This run uses the IHP SG13G2 PDK with a modified .lib file. The gates' delay, capacitance and power values were changed, so the results differ from those of the original IHP SG13G2. The other PDK files (.lef, .gds, wire RC) are unchanged.

==> config.mk <==
export PLATFORM = ihp-sg13g2
export DESIGN_NAME = yacht_turn_sequencer
export DESIGN_NICKNAME = d
export VERILOG_FILES = /design/src/rtl/yacht_turn_sequencer.sv
export SDC_FILE = /design/constraint.sdc
export NUM_CORES = 1
export LEC_CHECK = 0
export BUFFER_PORTS_ARGS = -buffer_cell sg13g2_buf_2
export CAP_MARGIN = 20
export CORE_MARGIN = 20
export CORE_UTILIZATION = 30
export CTS_CLUSTER_DIAMETER = 40
export CTS_CLUSTER_SIZE = 4
export DETAILED_ROUTE_END_ITERATION = 6
export LIB_FILES = /design/modified/sg13g2_stdcell_typ_1p20V_25C.lib
export SLEW_MARGIN = 25
export SYNTH_ARGS = -nofsm -noshare
export SYNTH_HDL_FRONTEND = slang
export SYNTH_SLANG_ARGS = --single-unit
==> constraint.sdc <==
create_clock -name clk -period 7.66 [get_ports clk]
set_clock_uncertainty 0.2 [all_clocks]
set_input_delay 1.532 -clock clk [delete_from_list [all_inputs] [get_ports clk]]
set_output_delay 1.532 -clock clk [all_outputs]
set_load 0.05 [all_outputs]
==> src/rtl/yacht_turn_sequencer.sv <==
// Turn-level controller for one Yacht player: roll animation bursts, hold masking,
// roll budget, scoring handshake and round counting. Optional macro: AUTO_SCORE_EN.
module yacht_turn_sequencer #(
  parameter int MAX_ROLLS   = 3,
  parameter int ANIM_STEPS  = 8,
  parameter int ANIM_PERIOD = 16,
  parameter int NUM_ROUNDS  = 12
) (
  input  logic       clk,
  input  logic       reset,
  input  logic       roll_btn,
  input  logic       score_btn,
  input  logic [4:0] hold_sw,
  input  logic       score_ack,
  output logic       roll_en,
  output logic       clear_dice,
  output logic [4:0] hold_mask,
  output logic [1:0] rolls_left,
  output logic [3:0] round_num,
  output logic       score_req,
  output logic       game_over
);

  localparam logic [1:0]  ROLLS_INIT = 2'(MAX_ROLLS);
  localparam logic [7:0]  STEPS_LAST = 8'(ANIM_STEPS);
  localparam logic [15:0] PERIOD_END = 16'(ANIM_PERIOD - 1);
  localparam logic [3:0]  LAST_ROUND = 4'(NUM_ROUNDS);

  typedef enum logic [2:0] {
    CLEAR, IDLE, ROLLING, SETTLED, SCORING, NEXT, DONE
  } state_t;

  state_t      state, state_nxt;
  logic        roll_prev, score_prev;
  logic [7:0]  step_cnt, step_nxt;
  logic [15:0] period_cnt, period_nxt;
  logic        roll_en_nxt, clear_dice_nxt, score_req_nxt, game_over_nxt;
  logic [4:0]  hold_mask_nxt;
  logic [1:0]  rolls_left_nxt;
  logic [3:0]  round_nxt;
  logic        roll_edge, score_edge;

  // Previous-value registers reset high so a button held through reset is not an edge
  assign roll_edge  = roll_btn & ~roll_prev;
  assign score_edge = score_btn & ~score_prev;

  always_ff @(posedge clk) begin
    if (reset) begin
      state      <= CLEAR;
      roll_prev  <= 1'b1;
      score_prev <= 1'b1;
      step_cnt   <= '0;
      period_cnt <= '0;
      roll_en    <= 1'b0;
      clear_dice <= 1'b0;
      hold_mask  <= '0;
      rolls_left <= ROLLS_INIT;
      round_num  <= 4'd1;
      score_req  <= 1'b0;
      game_over  <= 1'b0;
    end else begin
      state      <= state_nxt;
      roll_prev  <= roll_btn;
      score_prev <= score_btn;
      step_cnt   <= step_nxt;
      period_cnt <= period_nxt;
      roll_en    <= roll_en_nxt;
      clear_dice <= clear_dice_nxt;
      hold_mask  <= hold_mask_nxt;
      rolls_left <= rolls_left_nxt;
      round_num  <= round_nxt;
      score_req  <= score_req_nxt;
      game_over  <= game_over_nxt;
    end
  end

  // Every output is computed one cycle ahead here and registered above
  always_comb begin
    state_nxt      = state;
    step_nxt       = step_cnt;
    period_nxt     = period_cnt;
    roll_en_nxt    = 1'b0;
    clear_dice_nxt = 1'b0;
    hold_mask_nxt  = hold_mask;
    rolls_left_nxt = rolls_left;
    round_nxt      = round_num;
    score_req_nxt  = score_req;
    game_over_nxt  = game_over;

    case (state)
      CLEAR: begin
        clear_dice_nxt = 1'b1;
        rolls_left_nxt = ROLLS_INIT;
        state_nxt      = IDLE;
      end
      IDLE: begin
        if (roll_edge) begin
          hold_mask_nxt  = '0;
          rolls_left_nxt = rolls_left - 2'd1;
          roll_en_nxt    = 1'b1;
          step_nxt       = 8'd1;
          period_nxt     = '0;
          state_nxt      = ROLLING;
        end
      end
      ROLLING: begin
        // step_cnt counts pulses already issued; the first one left with the button edge
        if (step_cnt == STEPS_LAST) begin
`ifdef AUTO_SCORE_EN
          if (rolls_left == 2'd0) begin
            score_req_nxt = 1'b1;
            state_nxt     = SCORING;
          end else begin
            state_nxt = SETTLED;
          end
`else
          state_nxt = SETTLED;
`endif
        end else if (period_cnt == PERIOD_END) begin
          roll_en_nxt = 1'b1;
          step_nxt    = step_cnt + 8'd1;
          period_nxt  = '0;
        end else begin
          period_nxt = period_cnt + 16'd1;
        end
      end
      SETTLED: begin
        if (score_edge) begin
          score_req_nxt = 1'b1;
          state_nxt     = SCORING;
        end else if (roll_edge && rolls_left != 2'd0) begin
          hold_mask_nxt  = hold_sw;
          rolls_left_nxt = rolls_left - 2'd1;
          roll_en_nxt    = 1'b1;
          step_nxt       = 8'd1;
          period_nxt     = '0;
          state_nxt      = ROLLING;
        end
      end
      SCORING: begin
        if (score_ack) begin
          score_req_nxt  = 1'b0;
          clear_dice_nxt = 1'b1;
          hold_mask_nxt  = '0;
          state_nxt      = NEXT;
        end
      end
      NEXT: begin
        if (round_num == LAST_ROUND) begin
          game_over_nxt = 1'b1;
          state_nxt     = DONE;
        end else begin
          round_nxt      = round_num + 4'd1;
          rolls_left_nxt = ROLLS_INIT;
          state_nxt      = IDLE;
        end
      end
      DONE: begin
        game_over_nxt = 1'b1;
      end
      default: state_nxt = CLEAR;
    endcase
  end

endmodule
==> ihp-sg13g2_excerpts/config.mk <==
# Some lines of ihp-sg13g2/config.mk
# The design's config.mk overrides what is set with ?=.
export DONT_USE_CELLS += \
sg13g2_lgcp_1 \
sg13g2_sighold \
sg13g2_slgcp_1 \
sg13g2_dfrbp_2
export MIN_ROUTING_LAYER    ?= Metal2
export MAX_ROUTING_LAYER    ?= Metal5
==> ihp-sg13g2_excerpts/tech.lef <==
# Some lines of ihp-sg13g2/lef/sg13g2_tech.lef
LAYER Metal2
  TYPE ROUTING ;
  DIRECTION VERTICAL ;
  PITCH 0.48 ;
  WIDTH 0.20 ;
END Metal2
LAYER Metal3
  TYPE ROUTING ;
  DIRECTION HORIZONTAL ;
  PITCH 0.42 ;
  WIDTH 0.20 ;
END Metal3
LAYER Metal4
  TYPE ROUTING ;
  DIRECTION VERTICAL ;
  PITCH 0.48 ;
  WIDTH 0.20 ;
END Metal4
LAYER Metal5
  TYPE ROUTING ;
  DIRECTION HORIZONTAL ;
  PITCH 0.42 ;
  WIDTH 0.20 ;
END Metal5
# Some lines of ihp-sg13g2/lef/sg13g2_stdcell.lef
SITE CoreSite
  CLASS CORE ;
  SIZE 0.48 BY 3.78 ;
END CoreSite
==> ihp-sg13g2_excerpts/setRC.tcl <==
# Some lines of ihp-sg13g2/setRC.tcl
# Resistance in kohm and capacitance in pF, per um of wire. Final timing uses extracted values instead.
set_layer_rc -layer Metal2 -resistance 2.53519E-03 -capacitance 1.69121E-04
set_layer_rc -layer Metal3 -resistance 1.54329E-03 -capacitance 1.82832E-04
set_layer_rc -layer Metal4 -resistance 6.31424E-04 -capacitance 1.66454E-04
set_layer_rc -layer Metal5 -resistance 6.84051E-04 -capacitance 8.57431E-05
set_wire_rc -signal -resistance 2.07259E-03 -capacitance 1.73072E-04
set_wire_rc -clock -resistance 2.48603E-03 -capacitance 1.44812E-04
==> ihp-sg13g2_excerpts/modified/cells.lib <==
/* Modified .lib (not the original IHP SG13G2 values) */
/* An excerpt, not the whole library; the values are the modified ones that the flow read. Cells:
   for some kinds of gate, the type with the most total area after synthesis of the first run. It
   also covers part of the worst setup path after layout of the first run. Some of that path's arcs
   have their delay table, with only the index points near the path's slews and loads. Of an arc's
   conditions, only those that set its delay on the path are kept. The other tables are samples, cut
   to their first index points. Everything else is left out. */
/* /design/modified/sg13g2_stdcell_typ_1p20V_25C.lib (modified) */
library (sg13g2_stdcell_typ_1p20V_25C) {
  delay_model : table_lookup;
  capacitive_load_unit (1,pf);
  leakage_power_unit : "1pW";
  time_unit : "1ns";
  voltage_unit : "1V";
  nom_voltage : 1.2;
  power_lut_template (POWER_7x7ds1) {
    variable_1 : input_transition_time;
    variable_2 : total_output_net_capacitance;
  }
  lu_table_template (TIMING_DELAY_7x7ds1) {
    variable_1 : input_net_transition;
    variable_2 : total_output_net_capacitance;
  }
  power_lut_template (passive_POWER_7x1ds1) {
    variable_1 : input_transition_time;
  }
  cell (sg13g2_a21oi_1) {
    area : 9.072;
    cell_leakage_power : 226.664;
    pin (Y) {
      direction : "output";
      function : "!((A1*A2)+B1)";
      timing () {
        related_pin : "A1";
        timing_sense : negative_unate;
        timing_type : combinational;
        cell_rise (TIMING_DELAY_7x7ds1) {
          index_1 ("0.0186, 0.0966");
          index_2 ("0.001, 0.0234, 0.039");
          values ( \
            "0.0881912, 0.335962, 0.505224", \
            "0.136578, 0.396985, 0.567044" \
          );
        }
      }
    }
    pin (A1) {
      direction : "input";
      capacitance : 0.00244128;
      rise_capacitance : 0.0024186;
      fall_capacitance : 0.00246396;
    }
    pin (A2) {
      direction : "input";
      capacitance : 0.00247009;
      rise_capacitance : 0.00250761;
      fall_capacitance : 0.00243256;
    }
    pin (B1) {
      direction : "input";
      capacitance : 0.00233141;
      rise_capacitance : 0.00238853;
      fall_capacitance : 0.00227431;
    }
  }
  cell (sg13g2_and3_1) {
    area : 12.7008;
    cell_leakage_power : 196.527;
    pin (X) {
      direction : "output";
      function : "(A*B*C)";
      timing () {
        related_pin : "B";
        timing_sense : positive_unate;
        timing_type : combinational;
        cell_rise (TIMING_DELAY_7x7ds1) {
          index_1 ("0.0966, 0.174, 0.3294");
          index_2 ("0.0234, 0.039");
          values ( \
            "0.376923, 0.457703", \
            "0.421648, 0.50261", \
            "0.48951, 0.570288" \
          );
        }
      }
    }
    pin (A) {
      direction : "input";
      capacitance : 0.00182572;
      rise_capacitance : 0.00182059;
      fall_capacitance : 0.00183084;
    }
    pin (B) {
      direction : "input";
      capacitance : 0.00181038;
      rise_capacitance : 0.0018407;
      fall_capacitance : 0.00178005;
    }
    pin (C) {
      direction : "input";
      capacitance : 0.00181619;
      rise_capacitance : 0.00185516;
      fall_capacitance : 0.00177721;
    }
  }
  cell (sg13g2_buf_1) {
    area : 7.2576;
    cell_leakage_power : 206.293;
    pin (X) {
      direction : "output";
      function : "A";
      timing () {
        related_pin : "A";
        timing_sense : positive_unate;
        timing_type : combinational;
        cell_fall (TIMING_DELAY_7x7ds1) {
          index_1 ("0.0966, 0.174, 0.3294");
          index_2 ("0.001, 0.0234, 0.039, 0.0648, 0.108");
          values ( \
            "0.142754, 0.237367, 0.295732, 0.391657, 0.55196", \
            "0.176053, 0.272985, 0.331532, 0.427712, 0.58795", \
            "0.221651, 0.324964, 0.383352, 0.479639, 0.639931" \
          );
        }
      }
    }
    pin (A) {
      direction : "input";
      capacitance : 0.00176544;
      rise_capacitance : 0.00178833;
      fall_capacitance : 0.00174256;
    }
  }
  cell (sg13g2_buf_2) {
    area : 9.072;
    pin (X) {
      direction : "output";
      function : "A";
      timing () {
        related_pin : "A";
        timing_sense : positive_unate;
        timing_type : combinational;
        cell_rise (TIMING_DELAY_7x7ds1) {
          index_1 ("0.0186, 0.0966");
          index_2 ("0.001, 0.0468");
          values ( \
            "0.0936341, 0.210757", \
            "0.156159, 0.275087" \
          );
        }
      }
    }
    pin (A) {
      direction : "input";
      capacitance : 0.00204302;
      rise_capacitance : 0.00207714;
      fall_capacitance : 0.00200891;
    }
  }
  cell (sg13g2_dfrbpq_1) {
    area : 48.9888;
    cell_leakage_power : 796.405;
    pin (Q) {
      direction : "output";
      function : "IQ";
      timing () {
        related_pin : "CLK";
        timing_sense : non_unate;
        timing_type : rising_edge;
        cell_rise (TIMING_DELAY_7x7ds1) {
          index_1 ("0.0186, 0.0966, 0.174");
          index_2 ("0.001, 0.0234, 0.039");
          values ( \
            "0.171943, 0.243712, 0.291359", \
            "0.213271, 0.285672, 0.333447", \
            "0.241507, 0.313775, 0.361538" \
          );
        }
      }
    }
    pin (CLK) {
      direction : "input";
      capacitance : 0.00252041;
      rise_capacitance : 0.00270211;
      fall_capacitance : 0.00230842;
      internal_power () {
        rise_power (passive_POWER_7x1ds1) {
          index_1 ("0.0186, 0.0966, 0.174");
          values ( \
            "0.0165702, 0.0159907, 0.0160303" \
          );
        }
      }
    }
    pin (D) {
      direction : "input";
      capacitance : 0.00129185;
      rise_capacitance : 0.00128267;
      fall_capacitance : 0.00130105;
    }
    pin (RESET_B) {
      direction : "input";
      capacitance : 0.00462886;
      rise_capacitance : 0.0046379;
      fall_capacitance : 0.00462133;
    }
    ff (IQ,IQN) {
      clear : "RESET_B'";
      clocked_on : "CLK";
      next_state : "D";
    }
  }
  cell (sg13g2_inv_1) {
    area : 5.4432;
    cell_leakage_power : 126.636;
    pin (Y) {
      direction : "output";
      function : "!(A)";
      timing () {
        related_pin : "A";
        timing_sense : negative_unate;
        timing_type : combinational;
        cell_rise (TIMING_DELAY_7x7ds1) {
          index_1 ("0.0186, 0.0966");
          index_2 ("0.001, 0.0234");
          values ( \
            "0.0339318, 0.14008", \
            "0.0657251, 0.210175" \
          );
        }
      }
    }
    pin (A) {
      direction : "input";
      capacitance : 0.00283878;
      rise_capacitance : 0.00289001;
      fall_capacitance : 0.00278755;
    }
  }
  cell (sg13g2_mux2_1) {
    area : 18.144;
    cell_leakage_power : 352.265;
    pin (X) {
      direction : "output";
      function : "(!S*A0)+(S*A1)";
      timing () {
        related_pin : "S";
        timing_sense : negative_unate;
        timing_type : combinational;
        when : "(A0 * !A1)";
        cell_fall (TIMING_DELAY_7x7ds1) {
          index_1 ("0.3294, 0.6408");
          index_2 ("0.001, 0.0234");
          values ( \
            "0.351338, 0.454928", \
            "0.421415, 0.525043" \
          );
        }
      }
      internal_power () {
        related_pin : "S";
        rise_power (POWER_7x7ds1) {
          index_1 ("0.0186, 0.0966, 0.174");
          index_2 ("0.001, 0.0234");
          values ( \
            "0.012889, 0.0134295", \
            "0.0127593, 0.0132724", \
            "0.012715, 0.0131275" \
          );
        }
      }
    }
    pin (A0) {
      direction : "input";
      capacitance : 0.00239127;
      rise_capacitance : 0.00242779;
      fall_capacitance : 0.00235475;
    }
    pin (A1) {
      direction : "input";
      capacitance : 0.00248076;
      rise_capacitance : 0.00251713;
      fall_capacitance : 0.0024444;
    }
    pin (S) {
      direction : "input";
      capacitance : 0.00434327;
      rise_capacitance : 0.00438307;
      fall_capacitance : 0.00430347;
    }
  }
  cell (sg13g2_nand4_1) {
    area : 10.8864;
    cell_leakage_power : 153.841;
    pin (Y) {
      direction : "output";
      function : "!(A*B*C*D)";
      timing () {
        related_pin : "A";
        timing_sense : negative_unate;
        timing_type : combinational;
        cell_rise (TIMING_DELAY_7x7ds1) {
          index_1 ("0.0186, 0.0966");
          index_2 ("0.001, 0.0234, 0.039");
          values ( \
            "0.0504206, 0.167892, 0.24788", \
            "0.0971718, 0.247896, 0.330299" \
          );
        }
      }
    }
    pin (A) {
      direction : "input";
      capacitance : 0.00244038;
      rise_capacitance : 0.0024671;
      fall_capacitance : 0.00241364;
    }
    pin (B) {
      direction : "input";
      capacitance : 0.00255879;
      rise_capacitance : 0.00264093;
      fall_capacitance : 0.00247664;
    }
    pin (C) {
      direction : "input";
      capacitance : 0.00257471;
      rise_capacitance : 0.00266766;
      fall_capacitance : 0.00248176;
    }
    pin (D) {
      direction : "input";
      capacitance : 0.00254944;
      rise_capacitance : 0.00265308;
      fall_capacitance : 0.00244581;
    }
  }
  cell (sg13g2_nor2_2) {
    area : 10.8864;
    pin (Y) {
      direction : "output";
      function : "!(A+B)";
      timing () {
        related_pin : "A";
        timing_sense : negative_unate;
        timing_type : combinational;
        cell_fall (TIMING_DELAY_7x7ds1) {
          index_1 ("0.0966, 0.174, 0.3294, 0.6408");
          index_2 ("0.001, 0.0234");
          values ( \
            "0.0943575, 0.177494", \
            "0.121762, 0.231191", \
            "0.158539, 0.309838", \
            "0.207979, 0.421724" \
          );
        }
      }
    }
    pin (A) {
      direction : "input";
      capacitance : 0.00557119;
      rise_capacitance : 0.0055273;
      fall_capacitance : 0.00561508;
    }
    pin (B) {
      direction : "input";
      capacitance : 0.00538015;
      rise_capacitance : 0.00552108;
      fall_capacitance : 0.00523921;
    }
  }
  cell (sg13g2_nor2b_2) {
    area : 12.7008;
    pin (Y) {
      direction : "output";
      function : "!(A+!B_N)";
      timing () {
        related_pin : "B_N";
        timing_sense : positive_unate;
        timing_type : combinational;
        cell_rise (TIMING_DELAY_7x7ds1) {
          index_1 ("0.0186, 0.0966");
          index_2 ("0.001, 0.0468");
          values ( \
            "0.151616, 0.412985", \
            "0.225007, 0.486605" \
          );
        }
      }
    }
    pin (A) {
      direction : "input";
      capacitance : 0.00544478;
      rise_capacitance : 0.00559486;
      fall_capacitance : 0.00529472;
    }
    pin (B_N) {
      direction : "input";
      capacitance : 0.00257325;
      rise_capacitance : 0.00261602;
      fall_capacitance : 0.00253048;
    }
  }
  cell (sg13g2_nor3_1) {
    area : 9.072;
    cell_leakage_power : 127.413;
    pin (Y) {
      direction : "output";
      function : "!(A+B+C)";
      internal_power () {
        related_pin : "C";
        rise_power (POWER_7x7ds1) {
          index_1 ("0.0186, 0.0966, 0.174");
          index_2 ("0.001, 0.0234, 0.039");
          values ( \
            "0.00444003, 0.00492843, 0.00491882", \
            "0.00423826, 0.00460777, 0.00463032", \
            "0.00441428, 0.00452442, 0.00454783" \
          );
        }
      }
    }
    pin (A) {
      direction : "input";
      capacitance : 0.00289054;
      rise_capacitance : 0.00285132;
      fall_capacitance : 0.00292975;
    }
    pin (B) {
      direction : "input";
      capacitance : 0.00290137;
      rise_capacitance : 0.00289214;
      fall_capacitance : 0.0029106;
    }
    pin (C) {
      direction : "input";
      capacitance : 0.00278281;
      rise_capacitance : 0.00285713;
      fall_capacitance : 0.00270849;
    }
  }
  cell (sg13g2_nor4_1) {
    area : 10.8864;
    pin (Y) {
      direction : "output";
      function : "!(A+B+C+D)";
      timing () {
        related_pin : "A";
        timing_sense : negative_unate;
        timing_type : combinational;
        cell_rise (TIMING_DELAY_7x7ds1) {
          index_1 ("0.0966, 0.174, 0.3294");
          index_2 ("0.001, 0.0234");
          values ( \
            "0.272441, 0.788739", \
            "0.304963, 0.826005", \
            "0.349369, 0.891965" \
          );
        }
      }
    }
    pin (A) {
      direction : "input";
      capacitance : 0.00286728;
      rise_capacitance : 0.0028343;
      fall_capacitance : 0.00290025;
    }
    pin (B) {
      direction : "input";
      capacitance : 0.00288288;
      rise_capacitance : 0.00287412;
      fall_capacitance : 0.00289164;
    }
    pin (C) {
      direction : "input";
      capacitance : 0.00285344;
      rise_capacitance : 0.00286672;
      fall_capacitance : 0.00284014;
    }
    pin (D) {
      direction : "input";
      capacitance : 0.00271929;
      rise_capacitance : 0.00280748;
      fall_capacitance : 0.0026311;
    }
  }
  cell (sg13g2_o21ai_1) {
    area : 9.072;
    cell_leakage_power : 254.546;
    pin (Y) {
      direction : "output";
      function : "!((A1+A2)*B1)";
      timing () {
        related_pin : "A1";
        timing_sense : negative_unate;
        timing_type : combinational;
        cell_rise (TIMING_DELAY_7x7ds1) {
          index_1 ("0.0186, 0.0966");
          index_2 ("0.001, 0.0234");
          values ( \
            "0.0962518, 0.322023", \
            "0.137302, 0.368686" \
          );
        }
      }
    }
    pin (A1) {
      direction : "input";
      capacitance : 0.00269724;
      rise_capacitance : 0.00277134;
      fall_capacitance : 0.00262314;
    }
    pin (A2) {
      direction : "input";
      capacitance : 0.00267248;
      rise_capacitance : 0.00282203;
      fall_capacitance : 0.00252293;
    }
    pin (B1) {
      direction : "input";
      capacitance : 0.0025677;
      rise_capacitance : 0.0026397;
      fall_capacitance : 0.00249571;
    }
  }
  cell (sg13g2_or2_1) {
    area : 9.072;
    cell_leakage_power : 222.896;
    pin (X) {
      direction : "output";
      function : "(A+B)";
      timing () {
        related_pin : "A";
        timing_sense : positive_unate;
        timing_type : combinational;
        cell_rise (TIMING_DELAY_7x7ds1) {
          index_1 ("0.0186, 0.0966, 0.174");
          index_2 ("0.001, 0.0234");
          values ( \
            "0.0620034, 0.134575", \
            "0.102883, 0.176031", \
            "0.129247, 0.20335" \
          );
        }
      }
    }
    pin (A) {
      direction : "input";
      capacitance : 0.00251812;
      rise_capacitance : 0.00250849;
      fall_capacitance : 0.00252775;
    }
    pin (B) {
      direction : "input";
      capacitance : 0.00234306;
      rise_capacitance : 0.00239594;
      fall_capacitance : 0.00229018;
    }
  }
  cell (sg13g2_tiehi) {
    area : 7.2576;
    cell_leakage_power : 65.034;
    pin (L_HI) {
      direction : "output";
      function : "1";
    }
  }
  cell (sg13g2_xnor2_1) {
    area : 14.5152;
    cell_leakage_power : 276.569;
    pin (Y) {
      direction : "output";
      function : "!(A^B)";
      timing () {
        related_pin : "A";
        timing_sense : non_unate;
        timing_type : combinational;
        cell_rise (TIMING_DELAY_7x7ds1) {
          index_1 ("0.0186, 0.0966, 0.174");
          index_2 ("0.001, 0.0234, 0.039");
          values ( \
            "0.0592917, 0.203192, 0.301218", \
            "0.0893122, 0.238255, 0.336678", \
            "0.107961, 0.26854, 0.367813" \
          );
        }
      }
    }
    pin (A) {
      direction : "input";
      capacitance : 0.00517205;
      rise_capacitance : 0.00520258;
      fall_capacitance : 0.00514151;
    }
    pin (B) {
      direction : "input";
      capacitance : 0.00468125;
      rise_capacitance : 0.00470084;
      fall_capacitance : 0.00466165;
    }
  }
}
(results with the modified .lib)
## Use of the excerpt's cells after synthesis of the first run

Cells by type:

| cell | number | total area (um^2) |
|---|---|---|
| dfrbpq_1 | 44 | 2155.5 |
| nor3_1 | 44 | 399.2 |
| mux2_1 | 16 | 290.3 |
| a21oi_1 | 19 | 172.4 |
| inv_1 | 25 | 136.1 |
| o21ai_1 | 15 | 136.1 |
| nand4_1 | 11 | 119.8 |
| buf_1 | 13 | 94.3 |
| nor4_1 | 8 | 87.1 |
| or2_1 | 6 | 54.4 |
| and3_1 | 4 | 50.8 |
| xnor2_1 | 3 | 43.5 |
| buf_2 | 3 | 27.2 |
| nor2b_2 | 2 | 25.4 |
| nor2_2 | 2 | 21.8 |
| tiehi | 1 | 7.3 |
| other types (17) | 87 | 896.3 |
| all cells | 303 | 4717.4 |

## Cell delays on the worst setup path of the routed design of the first run

Extracted parasitics: loads include the wires, and delays are computed at the effective capacitance, not at the whole load.

| start of the path | value |
|---|---|
| path type | input to register |
| arrival at the input port | 1.5320 ns |

Arcs:

| cell | timing arc | transitions | input wire delay (ns) | input slew (ns) | load (pF) | arc delay (ns) | arrival at the output (ns) |
|---|---|---|---|---|---|---|---|
| buf_2 | A to X | rise to rise | 0.0000 | 0.0001 | 0.0062 | 0.0920 | 1.6240 |
| nor2b_2 | B_N to Y | rise to rise | 0.0000 | 0.0394 | 0.0204 | 0.2817 | 1.9058 |
| and3_1 | B to X | rise to rise | 0.0001 | 0.1921 | 0.0338 | 0.4831 | 2.3890 |
| nor2_2 | A to Y | rise to fall | 0.0005 | 0.2709 | 0.0200 | 0.2594 | 2.6489 |
| buf_1 | A to X | fall to fall | 0.0002 | 0.1772 | 0.0270 | 0.2872 | 2.9363 |
| buf_1 | A to X | fall to fall | 0.0004 | 0.1518 | 0.0424 | 0.3331 | 3.2699 |
| nor4_1 | A to Y | fall to rise | 0.0009 | 0.2282 | 0.0058 | 0.4349 | 3.7057 |
| mux2_1 | S to X | rise to fall | 0.0001 | 0.3525 | 0.0030 | 0.3655 | 4.0713 |

| at the end point | value |
|---|---|
| arrival | 4.0713 ns |
| data required time | 7.7438 ns |
| slack | 3.6725 ns |

(results with the modified .lib)
==> flow_summary.toml, run 1 <==
[outcome]
status = "complete, no violations"

[die]
core_sq_um = 15100
num_tap_cells = 0
die_w_um = 165
die_h_um = 165
die-area_sq_um = 27400
initial_utilization = 0.312
rows = 32
io_pins = 25

[synth]
yosys_warnings = 1
synth_seq_cells = 44
synthFlopType = "dfrbpq_1"
synthMuxAreaShare = 0.0615
synth_top_cell_by_area = "dfrbpq_1"
synth.avg_cell_area_sq_um = 15.6
synth.top_cell.area_share = 0.457
seq_area_frac_synth = 0.457
synth_area_sq_um = 4720
synthTopCellsByCount = "dfrbpq_1, nor3_1, inv_1"
synthTopCellsByArea = "dfrbpq_1, nor3_1, mux2_1"
synth_compound_area_frac = 0.0992
synthCells = 303
synth_cell_types = 33
synth_comb_area_leader = "simple AND/OR/NAND/NOR gates"
synth_xor_area_frac = 0.0154
synth-simple-area-share = 0.305

[sta]
tns_ns = 0
drv_fanout = 0
whs_ns = 0.219
worst_slew_pin_slew_ns = 0.663
finalCritPeriodShare = 0.521
slew_viol_final = 0
rsz0062_at_grt = "false"
timing.fmax_mhz = 251
hold_viol_final = 0
min_period_ns = 3.99
setup_viol = 0
slew_headroom = 0.736

[drt]
drtIter0Drc = 82
drc = 0
via_per_inst = 5.86
wl_metal3_mm = 3.55
routed_wl_mm = 8.44
wl_metal2_mm = 4.79
via_count = 2263
metal4WireLength_um = 107
drtPass1Iterations = 4
wl_per_cell_um = 21.9
ant_nets = 0

[global_routing]
grt_max_degree = 9
grt_use_total = 0.0440
grt_first_pass_wirelength_mm = 13.6
antenna_found_initial = 0
grt_pass1_vias = 2285
grt_overflow = 0

[clock_tree]
insertion_delay_ns = 0.41
cts_tree = "done"
clockRootBuffer = "buf_4"
clock-sinks = 44
clock_path_buffers = 2
cts_resized = 0
postCtsSetupRepairBufs = 0
htreeDepth = 3
numCtsBuffers = 9
cts_hold_buf = 0
clkTransAtPathRegs_ns = 0.07

[pwr]
power_density_nw_per_um2 = 110
ir_drop_v = 0.000862
total_power_w = 0.000594
power.static_leakage_nw = 724

[finish]
final_util = 0.358
drive_above_1_share = 0.117
syn_to_final_growth_pct = 14.5
nets = 394
n_antenna_cell = 0

[setup_path]
arrival_ns = 4.07
startpoint = "roll_btn"
path_max_fanout = 8
crit_required_ns = 7.74
critPathLaunchType = "input port"
critPathKind = "in -> reg"
regToRegStartpoint = "roll_prev"
worst_setup_path_end_kind = "flop"

[place]
place_congestion = 0.500
io_buffers = 24
hpwl_mm = 6.51

[min_path]
hold_path.class = "reg -> reg"
holdCritStartpoint = "hold_mask[3]"

[run]
maxCapViolCount = 0
==> area by class of cell <==
| type | count | area [sq um] |
|---|---|---|
| multi-input combinational | 215 | 2270 |
| tie | 44 | 319 |
| inverter | 25 | 136 |
| fill | 989 | 9690 |
| timing repair buffer | 45 | 370 |
| sequential | 44 | 2160 |
| clock inverter | 4 | 21.8 |
| clock buffer | 9 | 131 |
==> placed cells by master (no fill, tap or decap), types with 4 or more instances in the layout <==
cell and instances:
buf_2 24, nand2_1 16, and3_1 4, nor4_1 8
a21o_1 6, tiehi 44, a21oi_1 19, nor2_1 19
nor4_2 4, nand2b_1 8, inv_1 29, or3_1 4
nor3_1 44, nand3_1 12, mux2_1 16, o21ai_1 15
nand4_1 11, or2_1 6, dfrbpq_1 44, buf_4 9
buf_1 21
==> worst max-delay path, cell delays in order <==
cell and delay [ns]:
buf_2 0.09, nor2b_2 0.28, and3_1 0.48, nor2_2 0.26, buf_1 0.29, buf_1 0.33, nor4_1 0.43, mux2_1 0.37
==> layer usage <==
layer,global-route usage,up-vias,part of all wire
Metal5,0,-,0
Metal4,0,0,0.013
Metal3,0.0717,29,0.42
Metal2,0.108,1011,0.57
Metal1,-,1223,-
==> registers in the layout, indices dropped and copies added (netlist names) <==
signal / flops
period_cnt: 16
step_cnt: 8
hold_mask: 5
round_num: 4
state: 3
rolls_left: 2
clear_dice: 1
game_over: 1
roll_en: 1
roll_prev: 1
score_prev: 1
score_req: 1
==> kinds of logic (layout without fill, tap and decap cells) <==
| kind of cell | Yosys count | in the layout |
|---|---|---|
| buf+inv | 43 | 83 |
| mux | 16 | 16 |
| flops | 44 | 44 |
| simple gates | 148 | 148 |
| other cells | 1 | 44 |
| compound gates | 46 | 46 |
| xor+xnor | 5 | 5 |
==> where the power goes <==
group          switching [W]  internal (W)  total (W)
logic              0.0000178    0.00000999  0.0000278
registers         0.00000127      0.000460   0.000461
clock network      0.0000502     0.0000541   0.000105
total              0.0000692      0.000524   0.000594
==> stage by stage <==
stage	std cells	area [sq um]	worst slack [ns]
6_report	386	5400	3.67
2_1_floorplan	346	5030	4.12
3_5_place_dp	373	5250	3.26
4_1_cts	386	5400	3.72
5_1_grt	386	5400	3.55
3_3_place_gp	373	5250	3.39
==> final timing paths <==
kind                     to  cells after the start  slack (ns)
min reg2reg    hold_mask[3]                      2        0.22
max          period_cnt[10]                      8        3.67
min            hold_mask[3]                      2        0.22
max reg2reg  period_cnt[10]                      7        4.77
Note: power is estimated with default switching activity, not from simulation.
==> run 2: changes to the inputs <==
- clock period: 7.66 -> 3.3 ns (I/O delays scaled with it)
(results with the modified .lib)
==> flow_summary.toml, run 2 (same netlist as run 1, synthesis figures left out) <==
[place]
hpwl_mm = 6.52
dp_slack_ns = 0.360
io_buffers = 24
place_area_sq_um = 5290
place_congestion = 0.498

[finish]
largest_reg_flops = 16
nets = 399
top_register = "period_cnt"
fillers = 1000
reg_top3 = "period_cnt x16, step_cnt x8, hold_mask x5"
syn_to_final_growth_pct = 15.3
postLayoutCellArea_sq_um = 5440
drive_above_1_share = 0.118
n_antenna_cell = 0
most-common-layout-cells = "nor3_1, dfrbpq_1, tiehi"
seqCellArea_sq_um = 2160
multi_input_area_sq_um = 2270

[outcome]
status = "complete, no violations"

[sta]
rsz0062_at_grt = "false"
min_period_ns = 2.74
tns_ns = 0
finalCritPeriodShare = 0.831
drv_fanout = 0
slew_headroom = 0.737
whs_ns = 0.206
finalWorstSetupSlack_ns = 0.559
hold_viol_final = 0
slew_viol_final = 0
setup_viol = 0
worst_slew_pin_slew_ns = 0.659
timing.fmax_mhz = 365

[setup_path]
arrival_ns = 2.78
worstReg2RegEnd = "step_cnt[4]"
r2r_cells = 5
r2r_setup_slack_ns = 0.56
critPathLaunchType = "flop"
path_max_fanout = 7
worst_setup_path_end_kind = "flop"
crit_required_ns = 3.34
critPathKind = "reg -> reg"
regToRegStartpoint = "period_cnt[11]"

[global_routing]
grt_first_pass_wirelength_mm = 13.3
grt_pass1_vias = 2295
grt_use_total = 0.0431
grt_overflow = 0
antenna_found_initial = 0
grt_max_degree = 9

[die]
rows = 32
initial_utilization = 0.312
die_w_um = 165
core_sq_um = 15100
io_pins = 25
num_tap_cells = 0
die-area_sq_um = 27400
die_h_um = 165

[drt]
drtPass1Iterations = 4
drc = 0
drtIter0Drc = 88
via_per_inst = 5.86
routed_wl_mm = 8.31
via_count = 2290
ant_nets = 0
wl_per_cell_um = 21.2

[clock_tree]
htreeDepth = 3
clock-sinks = 44
numCtsBuffers = 9
insertion_delay_ns = 0.40
clkTransAtPathRegs_ns = 0.08
clock_path_buffers = 2
cts_hold_buf = 0
clockRootBuffer = "buf_4"
cts_tree = "done"
postCtsSetupRepairBufs = 0
cts_resized = 0

[min_path]
worstHoldPathCells = 2
holdCritStartpoint = "game_over"
worstHoldEndpoint = "game_over"
hold_path.class = "reg -> reg"

[pwr]
power.static_leakage_nw = 718
ir_drop_v = 0.00235
power_density_nw_per_um2 = 252

[run]
maxCapViolCount = 0
## run 2: changes by cell type in the layout (fill, tap and decap cells not counted)
| cell | delta |
|---|---|
| buf_1 | +4 |
| buf_2 | +1 |
## run 2: report_power, final
part | switching, W | internal [W]
sequential | 0.00000293 | 0.00107
clock | 0.000111 | 0.000125
combinational | 0.0000409 | 0.0000240
total | 0.000155 | 0.00122
## run 2: worst max path at each step
stage,slack (ns),depth (start not counted),from,end
after floorplan,0.63,7,roll_btn,period_cnt[4]
after detailed placement,0.36,7,roll_btn,roll_en
after global routing,0.28,5,state[1],step_cnt[4]
after CTS,0.57,5,period_cnt[11],step_cnt[5]
final,0.56,5,period_cnt[11],step_cnt[4]
after global placement,0.46,7,roll_btn,period_cnt[2]
## run 2: area by class of cell
type,count,area share
tie,44,0.0587
timing repair buffer,50,0.0751
inverter,25,0.0250
sequential,44,0.396
clock inverter,4,0.00400
multi-input combinational,215,0.417
clock buffer,9,0.0240
## run 2: through the flow
step | util | power, W | cells
after global placement | 0.350 | 0.00116 | 378
after floorplan | - | 0.00114 | 346
after detailed placement | 0.350 | 0.00116 | 378
final | 0.360 | 0.00137 | 391
after global routing | 0.360 | 0.00141 | 391
after CTS | 0.360 | 0.00138 | 391
## run 2: layer usage
| metal | vias to the layer above | part of all wire | GRT usage | wire length [um] |
|---|---|---|---|---|
| Metal2 | 1011 | 0.55 | 0.104 | 4590 |
| Metal5 | - | 0.0017 | 0 | 14 |
| Metal3 | 48 | 0.43 | 0.0718 | 3550 |
| Metal4 | 2 | 0.018 | 0 | 153 |
| Metal1 | 1229 | - | - | - |
## run 2: critical path: stages (launching register included)
cell and delay, ns:
dfrbpq_1 0.26, nor4_1 0.42, and4_1 0.50, nand4_1 0.64
o21ai_1 0.34, a21oi_1 0.21
==> run 3: changes to the inputs <==
- clock period: 3.3 -> 2.38 ns (I/O delays scaled with it)
(results with the modified .lib)
==> flow_summary.toml, run 3 (same netlist as run 1, synthesis figures left out) <==
[sta]
timing.fmax_mhz = 426
slew_viol_final = 0
tns_ns = 0
min_period_ns = 2.35
rsz0062_at_grt = "true"
drv_fanout = 0
whs_ns = 0.110
setup_viol = 0
slew_headroom = 0.851
hold_viol_final = 0
worst_slew_pin_slew_ns = 0.373
finalCritPeriodShare = 0.985

[pwr]
p_int_w = 0.00170
ir_drop_v = 0.00328
clock_power_share = 0.173
combPwrFrac = 0.056
power_frac_seq = 0.771
switching_share = 0.117
total_power_w = 0.00192
power_density_nw_per_um2 = 330
power.static_leakage_nw = 701
p_sw_w = 0.000224

[clock_tree]
htreeDepth = 3
clock_path_buffers = 2
insertion_delay_ns = 0.41
clockRootBuffer = "buf_4"
clkTransAtPathRegs_ns = 0.09
numCtsBuffers = 9
clock-sinks = 44
cts_tree = "done"

[finish]
largest_reg_flops = 16
drive_above_1_share = 0.167
n_antenna_cell = 0
nets = 440
most-common-layout-cells = "buf_1, dfrbpq_1, tiehi"
layout_commonest_cell = "buf_1"
syn_to_final_growth_pct = 23.8
reg_top3 = "period_cnt x16, step_cnt x8, hold_mask x5"
top_register = "period_cnt"

[drt]
drtPass1Iterations = 6
wl_per_cell_um = 19.9
ant_nets = 0
wl_metal2_mm = 4.86
drc = 0
drtIter0Drc = 65
routed_wl_mm = 8.62
metal4WireLength_um = 123
via_count = 2359
wl_metal3_mm = 3.63
via_per_inst = 5.46

[setup_path]
arrival_ns = 2.42
path_max_fanout = 3
crit_required_ns = 2.45
critPathLaunchType = "flop"
critPathKind = "reg -> reg"
worst_setup_path_end_kind = "flop"

[die]
die-area_sq_um = 27400
io_pins = 25
initial_utilization = 0.312
core_sq_um = 15100
num_tap_cells = 0
die_w_um = 165
rows = 32
die_h_um = 165

[place]
place_congestion = 0.487
io_buffers = 24
hpwl_mm = 6.78

[outcome]
status = "complete, no violations"

[min_path]
hold_path.class = "in -> reg"

[global_routing]
grt_max_degree = 9
grt_first_pass_wirelength_mm = 14.1
antenna_found_initial = 0
grt_use_total = 0.0451
grt_overflow = 0
grt_pass1_vias = 2482

[run]
maxCapViolCount = 0
## run 3: cell types whose count changed in the layout (fill, tap and decap cells not counted), sizes merged
| cell | delta |
|---|---|
| buf | +41 |
## run 3: cell type report
| class | count | area, sq um |
|---|---|---|
| clock buffers | 9 | 131 |
| clock inverters | 4 | 21.8 |
| fillers | 984 | 9260 |
| inverters | 25 | 136 |
| multi-input cells | 215 | 2340 |
| flip-flops and latches | 44 | 2160 |
| tie cells | 44 | 319 |
| repair buffers | 91 | 740 |
## run 3: power by group through the flow
stage	Clock [W]	Sequential [W]	Combinational, W
after global placement	0	0.00152	0.0000974
after CTS	0.000349	0.00148	0.000100
after detailed placement	0	0.00152	0.0000997
after global routing	0.000378	0.00148	0.000120
final	0.000334	0.00148	0.000107
after floorplan	0	0.00152	0.0000655
## run 3: worst paths after layout
kind / startpoint / endpoint / slack (ns) / cells after the start
max: period_cnt[10] / period_cnt[15] / 0.03 / 6
min: score_btn / score_prev / 0.11 / 2
max reg2reg: period_cnt[10] / period_cnt[15] / 0.03 / 6
min reg2reg: game_over / game_over / 0.21 / 2
## run 3: worst max-delay path, cell delays in order, from the launching register on
cell,delay [ns]
dfrbpq_1,0.23
buf_1,0.16
nand4_1,0.29
nor4_2,0.37
nand4_1,0.37
nor3_2,0.28
mux2_1,0.31
## run 3: what timing repair did
item	CTS	global route
cloned	0	0
endpoints found under the setup margin	4	23
hold buffers	0	0
pin swaps	4	13
setup buffers	0	5
gates resized for setup	4	11
## run 3: per-layer routing
layer,global-route usage,part of all wire,vias to the layer above
Metal2,0.112,0.56,1019
Metal1,-,-,1319
Metal4,0,0.014,0
Metal3,0.0725,0.42,21
Metal5,0,0,-
## run 3: per-stage QoR
stage / cells / utilization / worst slack, ns / instance area [sq um]
6_report: 432 / 0.387 / 0.0347 / 5840
5_1_grt: 432 / 0.387 / -0.0999 / 5840
4_1_cts: 427 / 0.382 / 0.0346 / 5760
3_5_place_dp: 414 / 0.371 / -0.178 / 5600
3_3_place_gp: 414 / 0.371 / -0.101 / 5600
2_1_floorplan: 346 / - / 0.00522 / 5090
